`config.mk`:
```
export PLATFORM = ihp-sg13g2
export DESIGN_NAME = binary_divider_seq_flat
export DESIGN_NICKNAME = d
export VERILOG_FILES = /design/src/rtl/binary_divider_seq_if.sv /design/src/rtl/binary_divider_seq.sv /design/src/flat_wrapper.sv
export SDC_FILE = /design/constraint.sdc
export NUM_CORES = 1
export LEC_CHECK = 0
export BUFFER_PORTS_ARGS = -buffer_cell sg13g2_buf_2
export CELL_PAD_IN_SITES_DETAIL_PLACEMENT = 0
export CELL_PAD_IN_SITES_GLOBAL_PLACEMENT = 1
export CORE_ASPECT_RATIO = 1.2
export CORE_MARGIN = 24
export CORE_UTILIZATION = 46
export DETAILED_ROUTE_END_ITERATION = 7
export GPL_TIMING_DRIVEN = 0
export HOLD_SLACK_MARGIN = 0.15
export PLACE_DENSITY = 0.8
export SYNTH_ARGS = -nofsm -noshare
export SYNTH_HDL_FRONTEND = slang
export SYNTH_SLANG_ARGS = --single-unit
```
`constraint.sdc`:
```
create_clock -name clk -period 1.5 [get_ports clk]
set_input_delay 0.15 -clock clk [delete_from_list [all_inputs] [get_ports clk]]
set_output_delay 0.15 -clock clk [all_outputs]
set_load 0.05 [all_outputs]
```
`src/rtl/binary_divider_seq_if.sv`:
```
// Handshake and operand/result bundle for the sequential divider.
// The master drives requests and operands. The slave (divider) returns status and results.
interface binary_divider_seq_if #(
    parameter int WIDTH = 4
);
    logic             start;
    logic [WIDTH-1:0] dividend;
    logic [WIDTH-1:0] divisor;
    logic             busy;
    logic             done;
    logic [WIDTH-1:0] quotient;
    logic [WIDTH-1:0] remainder;
    logic             div_by_zero;

    modport master (
        output start, dividend, divisor,
        input  busy, done, quotient, remainder, div_by_zero
    );

    modport slave (
        input  start, dividend, divisor,
        output busy, done, quotient, remainder, div_by_zero
    );
endinterface

```
`src/rtl/binary_divider_seq.sv`:
```
// Restoring shift-subtract unsigned divider that resolves one quotient bit per clock.
// It uses a start/busy/done handshake. A zero divisor short-circuits to a one-cycle completion.
module binary_divider_seq #(
    parameter int WIDTH = 4
) (
    input logic                 clk,
    input logic                 rst,
    binary_divider_seq_if.slave bus
);
    localparam int CW = $clog2(WIDTH + 1);

    typedef enum logic [1:0] {IDLE, RUN, DZ, FIN} state_t;

    state_t           r_state;
    state_t           w_nextState;
    state_t           w_startState;
    logic [WIDTH-1:0] r_dividendSh;
    logic [WIDTH-1:0] r_divisor;
    logic [WIDTH-1:0] r_partRem;
    logic [WIDTH-1:0] r_quoSh;
    logic [CW-1:0]    r_count;
    logic [WIDTH-1:0] r_quotient;
    logic [WIDTH-1:0] r_remainder;
    logic             r_divByZero;

    logic             w_accept;
    logic             w_lastIter;
    logic             w_ge;
    logic [WIDTH:0]   w_shifted;
    logic [WIDTH:0]   w_diff;
    logic [WIDTH-1:0] w_nextRem;
    logic [WIDTH-1:0] w_nextQuo;

    assign w_accept     = bus.start && ((r_state == IDLE) || (r_state == FIN));
    assign w_startState = (bus.divisor == '0) ? DZ : RUN;
    assign w_lastIter   = (r_count == CW'(1));

    // The partial remainder always stays below the divisor.
    // The shifted value is therefore under twice the divisor, and the sign of the WIDTH+1-bit difference is a clean borrow.
    assign w_shifted = {r_partRem, r_dividendSh[WIDTH-1]};
    assign w_diff    = w_shifted - {1'b0, r_divisor};
    assign w_ge      = ~w_diff[WIDTH];
    assign w_nextRem = w_ge ? w_diff[WIDTH-1:0] : w_shifted[WIDTH-1:0];
    assign w_nextQuo = (r_quoSh << 1) | {{(WIDTH-1){1'b0}}, w_ge};

    always_ff @(posedge clk or posedge rst) begin
        if (rst) begin
            r_state <= IDLE;
        end else begin
            r_state <= w_nextState;
        end
    end

    always_comb begin
        w_nextState = r_state;
        case (r_state)
            IDLE:    if (bus.start) w_nextState = w_startState;
            RUN:     if (w_lastIter) w_nextState = FIN;
            DZ:      w_nextState = FIN;
            FIN:     w_nextState = bus.start ? w_startState : IDLE;
            default: w_nextState = IDLE;
        endcase
    end

    // Working registers advance only in RUN. Result registers change only at a completion.
    always_ff @(posedge clk or posedge rst) begin
        if (rst) begin
            r_dividendSh <= '0;
            r_divisor    <= '0;
            r_partRem    <= '0;
            r_quoSh      <= '0;
            r_count      <= '0;
            r_quotient   <= '0;
            r_remainder  <= '0;
            r_divByZero  <= 1'b0;
        end else if (w_accept) begin
            r_dividendSh <= bus.dividend;
            r_divisor    <= bus.divisor;
            r_partRem    <= '0;
            r_quoSh      <= '0;
            r_count      <= CW'(WIDTH);
        end else if (r_state == RUN) begin
            r_dividendSh <= r_dividendSh << 1;
            r_partRem    <= w_nextRem;
            r_quoSh      <= w_nextQuo;
            r_count      <= r_count - 1'b1;
            if (w_lastIter) begin
                r_quotient  <= w_nextQuo;
                r_remainder <= w_nextRem;
                r_divByZero <= 1'b0;
            end
        end else if (r_state == DZ) begin
            r_quotient  <= '1;
            r_remainder <= r_dividendSh;
            r_divByZero <= 1'b1;
        end
    end

    assign bus.busy        = (r_state == RUN) || (r_state == DZ);
    assign bus.done        = (r_state == FIN);
    assign bus.quotient    = r_quotient;
    assign bus.remainder   = r_remainder;
    assign bus.div_by_zero = r_divByZero;
endmodule

```
`src/flat_wrapper.sv`:
```
// flat-port wrapper written by rule: the top's interface ports become plain ports
module binary_divider_seq_flat 
#(
    parameter int WIDTH = 4
)
  (clk, rst, bus_start, bus_dividend, bus_divisor, bus_busy, bus_done, bus_quotient, bus_remainder, bus_div_by_zero);
  binary_divider_seq_if #(.WIDTH(WIDTH)) bus_i ();
  input logic clk;
  input logic rst;
  input wire logic [$bits(bus_i.start)-1:0] bus_start;
  input wire logic [$bits(bus_i.dividend)-1:0] bus_dividend;
  input wire logic [$bits(bus_i.divisor)-1:0] bus_divisor;
  output wire logic [$bits(bus_i.busy)-1:0] bus_busy;
  output wire logic [$bits(bus_i.done)-1:0] bus_done;
  output wire logic [$bits(bus_i.quotient)-1:0] bus_quotient;
  output wire logic [$bits(bus_i.remainder)-1:0] bus_remainder;
  output wire logic [$bits(bus_i.div_by_zero)-1:0] bus_div_by_zero;
  assign bus_i.start = bus_start;
  assign bus_i.dividend = bus_dividend;
  assign bus_i.divisor = bus_divisor;
  assign bus_busy = bus_i.busy;
  assign bus_done = bus_i.done;
  assign bus_quotient = bus_i.quotient;
  assign bus_remainder = bus_i.remainder;
  assign bus_div_by_zero = bus_i.div_by_zero;
  binary_divider_seq #(.WIDTH(WIDTH)) u_core (.clk(clk), .rst(rst), .bus(bus_i));
endmodule
```
# ---- Word level (Yosys, flattened, before mapping)
# Cells that the tools add are included.
dict set report word_totals {
  inputBits 11
  elab_cells 52
  regBits 29
  output_inout_bits 11
}
dict set report op_classes {
  reduce_logical 9
  mux 23
  eq_ne 6
  n_bitwise 3
  addsub 2
}
# operator n
set ops {}
lappend ops {{$mux W4} 11}
lappend ops {{$mux W3} 4}
lappend ops {{$mux W2} 4}
lappend ops {{$pmux W2 S4} 1}
lappend ops {{$sub A5 B4 Y5} 1}
lappend ops {{$eq A2 B2 Y1 const B} 2}
lappend ops {{$logic_not A4 Y1} 1}
lappend ops {{$or A4 B1 Y4} 1}
lappend ops {{$reduce_bool A2 Y1} 2}
lappend ops {{$eq A3 B1 Y1 const B} 1}
lappend ops {{$mux W1} 3}
lappend ops {{$reduce_and A3 Y1} 1}
lappend ops {{$sub A3 B1 Y3 const B} 1}
lappend ops {{$eq A2 B1 Y1 const B} 1}
lappend ops {{$logic_not A2 Y1} 1}
lappend ops {{$logic_or A1 B1 Y1} 2}
lappend ops {{$ne A2 B1 Y1 const B} 1}
lappend ops {{$ne A2 B2 Y1 const B} 1}
lappend ops {{$not A1 Y1} 2}
lappend ops {{$reduce_and A2 Y1} 1}
lappend ops {{$logic_and A1 B1 Y1} 1}

# ---- Depth between registers and ports, before layout
dict set report logic_depth {
  depth_word 5
  ltp_mapped 7
  ltp_nobuf 6
}

# ---- Least setup slack after synthesis
# No wires, ideal clock.
dict set report synth_path {
  path_type {register to register}
  start {register u_core.r_divisor[0]}
  end {register u_core.r_remainder[0], in the netlist u_core.bus.remainder[0]}
  synth_period_minus_slack_ns 1.113
  required_ns 1.374
  slack_ns 0.387
  arrival_ns 0.987
  n_path_buf 0
  path_stages_with_launch 7
  setup_time_ns 0.126
  path_cell_list {dfrbpq_1 > nor2b_2 > a221oi_1 > nor3_1 > mux2_1 > nor4_2 > o21ai_1}
}
dict set report synth_via {
  elab_chain_cells 4
}
# element line_no
set synth_lines {}
lappend synth_lines {{start, declared} binary_divider_seq.sv:18} ;# logic [WIDTH-1:0] r_divisor;
lappend synth_lines {{start signal, assigned} binary_divider_seq.sv:78} ;# r_divisor <= bus.divisor;
lappend synth_lines {{$sub A5 B4 Y5} binary_divider_seq.sv:41} ;# assign w_diff = w_shifted - {1'b0, r_divisor};
lappend synth_lines {{$mux W4} binary_divider_seq.sv:43} ;# assign w_nextRem = w_ge ? w_diff[WIDTH-1:0] : w_shifted[WIDTH-1:0];
lappend synth_lines {{$mux W4} binary_divider_seq.sv:87} ;# if (w_lastIter) begin
lappend synth_lines {{$mux W4} binary_divider_seq.sv:82} ;# end else if (r_state == RUN) begin
lappend synth_lines {{end signal, assigned} binary_divider_seq.sv:89} ;# r_remainder <= w_nextRem;
lappend synth_lines {{end signal, assigned} binary_divider_seq.sv:94} ;# r_remainder <= r_dividendSh;
lappend synth_lines {{end, declared} binary_divider_seq.sv:23} ;# logic [WIDTH-1:0] r_remainder;
# No other way between the ends. The select of a mux whose other input is x is not followed.
# A chain may end at the register's enable or synchronous reset.

# ---- Final worst setup path
dict set report layout_path {
  start {register u_core.r_state[0]}
  end {register u_core.r_divisor[1]}
}
dict set report layout_via {
  elab_chain_cells 3
  word_cells_on_any_way 4
  cone_classes {1 x eq/ne; 3 x reduce/logical}
}
# element line_no
set layout_lines {}
lappend layout_lines {{start, declared} binary_divider_seq.sv:14} ;# state_t r_state;
lappend layout_lines {{start signal, assigned} binary_divider_seq.sv:50} ;# r_state <= w_nextState;
lappend layout_lines {{$eq A2 B2 Y1 or $logic_not A2 Y1 (tied branches)} binary_divider_seq.sv:34} ;# assign w_accept = bus.start && ((r_state == IDLE) || (r_state == FIN));
lappend layout_lines {{$logic_or A1 B1 Y1 *} binary_divider_seq.sv:34}
lappend layout_lines {{$logic_and A1 B1 Y1 *} binary_divider_seq.sv:34}
# Every way passes the cells marked *; elsewhere a longest branch is shown, timed or not.

==> results.py <==
metrics = {
    "outcome": {
        "status": "finished, final reports clean",
    },
    "detailed_routing": {
        "antenna_left": 0,
        "routed_wl_mm": 5.74,
        "drc": 0,
        "num_vias": 1385,
        "first_pass_iters": 4,
        "drtIter0Drc": 64,
        "via_per_inst": 6.24,
        "wl_per_cell_um": 25.8,
    },
    "min_path": {
        "hold_class": "reg2reg",
    },
    "power_and_ir_drop": {
        "irDropWorstVdd_mv": 10.9,
        "clkPwrFrac_pct": 10.7,
        "leakage_nw": 155,
        "combinationalPowerShare_pct": 44.2,
        "p_total_mw": 3.92,
        "swShare_pct": 34.6,
        "power_density_mw_per_mm2": 1160,
        "seq_power_share_pct": 45.1,
        "p_sw_mw": 1.36,
        "intPower_mw": 2.56,
    },
    "sta": {
        "hold_viol": 0,
        "min_period_ns": 1.35,
        "timing.final.ws_setup_ns": 0.154,
        "skew_ns": 0.00653,
        "rsz0062_at_grt": "no",
        "clock.fmax_mhz": 743,
        "setup_tns_ns": 0,
        "worstMarginPinSlew_ns": 0.358,
        "fanout_violations": 0,
        "relSlewSlack_pct": 85.7,
        "slew_violations": 0,
        "finalSetupViolations": 0,
        "finalCritPeriodShare_pct": 89.7,
    },
    "synthesis": {
        "ys_ff_latch": 29,
        "yosysSeqAreaShare_pct": 51.1,
        "synthCells": 167,
        "netlist_area_mm2": 0.00278,
        "synth.distinct_cells": 28,
        "yosys_warnings": 1,
        "syn_area_per_cell_um2": 16.6,
        "synth_nets": 178,
    },
    "placement": {
        "gp_routability_congestion": 0.470,
        "dp_cells": 199,
        "hpwl_mm": 4.34,
        "io_buffers": 21,
        "place_worst_setup_slack_ns": 0.109,
    },
    "clocking": {
        "cts_tree": "built",
        "cts-root-buf": "buf_4",
        "htree_levels": 3,
        "clock_sinks": 29,
        "path_clk_slew_ns": 0.04,
        "clockBufferDepth": 2,
        "insertion_delay_ns": 0.22,
        "cts_buffers": 9,
    },
    "global_route": {
        "grtUsagemetal3_pct": 8.00,
        "grt_pass1_vias": 1369,
        "grt_antenna_before_repair": 0,
        "use_metal4_pct": 0.0297,
        "track_usage_pct": 5.48,
        "grt.busiest_layer": "Metal2",
        "grt_max_degree": 9,
        "overflow": 0,
        "use_metal2_pct": 14.7,
        "grt_pass1_wl_mm": 9.18,
    },
    "floorplan": {
        "ios": 22,
        "initial_core_util_pct": 49.6,
        "fp.dieArea_mm2": 0.0158,
        "core.rowCount": 21,
        "fp.dieH_um": 133,
        "tapcell.inserted": 0,
        "die_width_um": 119,
        "fp.coreArea_mm2": 0.00560,
    },
    "finish": {
        "post-route-util_pct": 60.6,
        "layout-drive-gt1-share_pct": 18.5,
        "nets": 232,
        "antenna_cells": 0,
        "layoutNonFillerInstCount": 222,
        "syn_to_final_growth_pct": 22.1,
    },
    "critical_path": {
        "critPathKind": "reg2reg",
        "crit_required_ns": 1.61,
        "cp-end-kind": "register",
        "startpoint_type": "register",
        "cp_max_fo": 8,
        "cp.arrival_ns": 1.45,
    },
    "run": {
        "drv_cap": 0,
    },
}
[metal layers]
layer | share of wire, % | wire length (um)
Metal2 | 57 | 3280
Metal3 | 40 | 2310
Metal4 | 2.5 | 145
Metal5 | 0 | 0
[power groups by stage]
stage / combinational [mW] / clock (mW) / sequential [mW]
after detailed placement: 1.63 / 0 / 1.78
after CTS: 1.67 / 0.423 / 1.77
final: 1.73 / 0.419 / 1.77
after floorplan: 1.06 / 0 / 1.90
after global routing: 1.89 / 0.461 / 1.80
after global placement: 1.56 / 0 / 1.76
[sequential cells by signal, summed over array words and instances, names as in the netlist]
signal and cells:
u_core.r_dividendSh 4, u_core.r_partRem 4, u_core.bus.quotient 4, u_core.r_state 2, u_core.r_divisor 4, u_core.r_quoSh 3
u_core.bus.remainder 4, u_core.r_count 3, u_core.bus.div_by_zero 1
[cells in the final DEF (no fill, tap or decap), types with 4 or more instances in the layout]
master and instances:
buf_2 24, inv_1 15, nor3_1 4, and2_1 6, nor2b_1 5, buf_4 11, o21ai_1 19, a22oi_1 5
buf_1 14, nor2_1 10, dlygate4sd3_1 9, nand3_1 15, xnor2_1 4, dfrbpq_1 29, nand2_1 10, a21oi_1 9
mux2_1 10, nand2b_1 6
[worst max-delay path, stage by stage (launching register included)]
cell and delay, ns:
dfrbpq_1 0.23, nand2b_1 0.23, nand3_1 0.09, buf_1 0.13, buf_1 0.13, buf_1 0.22, mux2_1 0.21
[cell type report]
class                           count  area, um2
Multi-Input combinational cell    117       1210
Clock inverter                      3       16.3
Timing Repair Buffer               43        463
Clock buffer                        9        131
Sequential cell                    29       1420
Inverter                           13       72.6
Fill cell                         314       2210
Buffer                              8       79.8
[final timing paths]
path / slack (ns) / to / cells past startpoint / startpoint
worst min-delay path: 0.29 / u_core.r_quoSh[2]$_DFFE_PP0P_ / 2 / u_core.r_quoSh[2]$_DFFE_PP0P_
worst max-delay path: 0.15 / u_core.r_divisor[1]$_DFFE_PP0P_ / 6 / u_core.r_state[0]$_DFFE_PP0P_
worst max register to register: 0.15 / u_core.r_divisor[1]$_DFFE_PP0P_ / 6 / u_core.r_state[0]$_DFFE_PP0P_
min in group asynchronous: 0.38 / u_core.r_state[0]$_DFFE_PP0P_ / 3 / rst
worst min register to register: 0.29 / u_core.r_quoSh[2]$_DFFE_PP0P_ / 2 / u_core.r_quoSh[2]$_DFFE_PP0P_
max in group asynchronous: 0.79 / u_core.bus.quotient[1]$_DFFE_PP0P_ / 4 / rst
[repair_timing]
action | CTS | global route
endpoints found under the setup margin | 1 | 4
pin swaps | 0 | 2
setup buffers | 0 | 2
hold buffers | 9 | 0
resized for setup | 3 | 6
endpoints found under the hold margin | 10 | 0
[per-stage QoR]
| step | cell area (um2) | hold slack [ns] |
|---|---|---|
| 2_1_floorplan | 2780 | 0.260 |
| 3_3_place_gp | 2970 | 0.282 |
| 3_5_place_dp | 3050 | 0.287 |
| 4_1_cts | 3350 | 0.297 |
| 5_1_grt | 3390 | 0.317 |
| 6_report | 3390 | 0.293 |
[kinds of logic after synthesis]
kind of cell              synth area share, %
AOI/OAI and AO/OA                        12.6
xor gates and xnor gates                 3.13
buffers and inverters                    5.35
DFF                                      51.1
muxes                                    6.53
and+or+nand+nor                          21.3
[synth_stat cells]
| master | count | area (um2) |
|---|---|---|
| dfrbpq_1 | 29 | 1420 |
| o21ai_1 | 19 | 172 |
| nand3_1 | 15 | 136 |
| inv_1 | 12 | 65.3 |
| mux2_1 | 10 | 181 |
| nand2_1 | 10 | 72.6 |
| nor2_1 | 10 | 72.6 |
| a21oi_1 | 9 | 81.6 |
| and2_1 | 6 | 54.4 |
| buf_1 | 6 | 43.5 |
| nand2b_1 | 6 | 54.4 |
| a22oi_1 | 5 | 54.2 |
| nor2b_1 | 5 | 45.4 |
| nor3_1 | 4 | 36.3 |
| xnor2_1 | 4 | 58.1 |
| a221oi_1 | 2 | 29.0 |
| nand3b_1 | 2 | 25.4 |
| nand4_1 | 2 | 21.8 |
| xor2_1 | 2 | 29.0 |
| a21o_1 | 1 | 12.7 |
| and3_1 | 1 | 12.7 |
| buf_2 | 1 | 9.07 |
| buf_8 | 1 | 23.6 |
| inv_2 | 1 | 7.26 |
| nand2b_2 | 1 | 14.5 |
| nor2b_2 | 1 | 12.7 |
| nor4_1 | 1 | 10.9 |
| nor4_2 | 1 | 21.8 |
(Power assumes the default switching activity.)
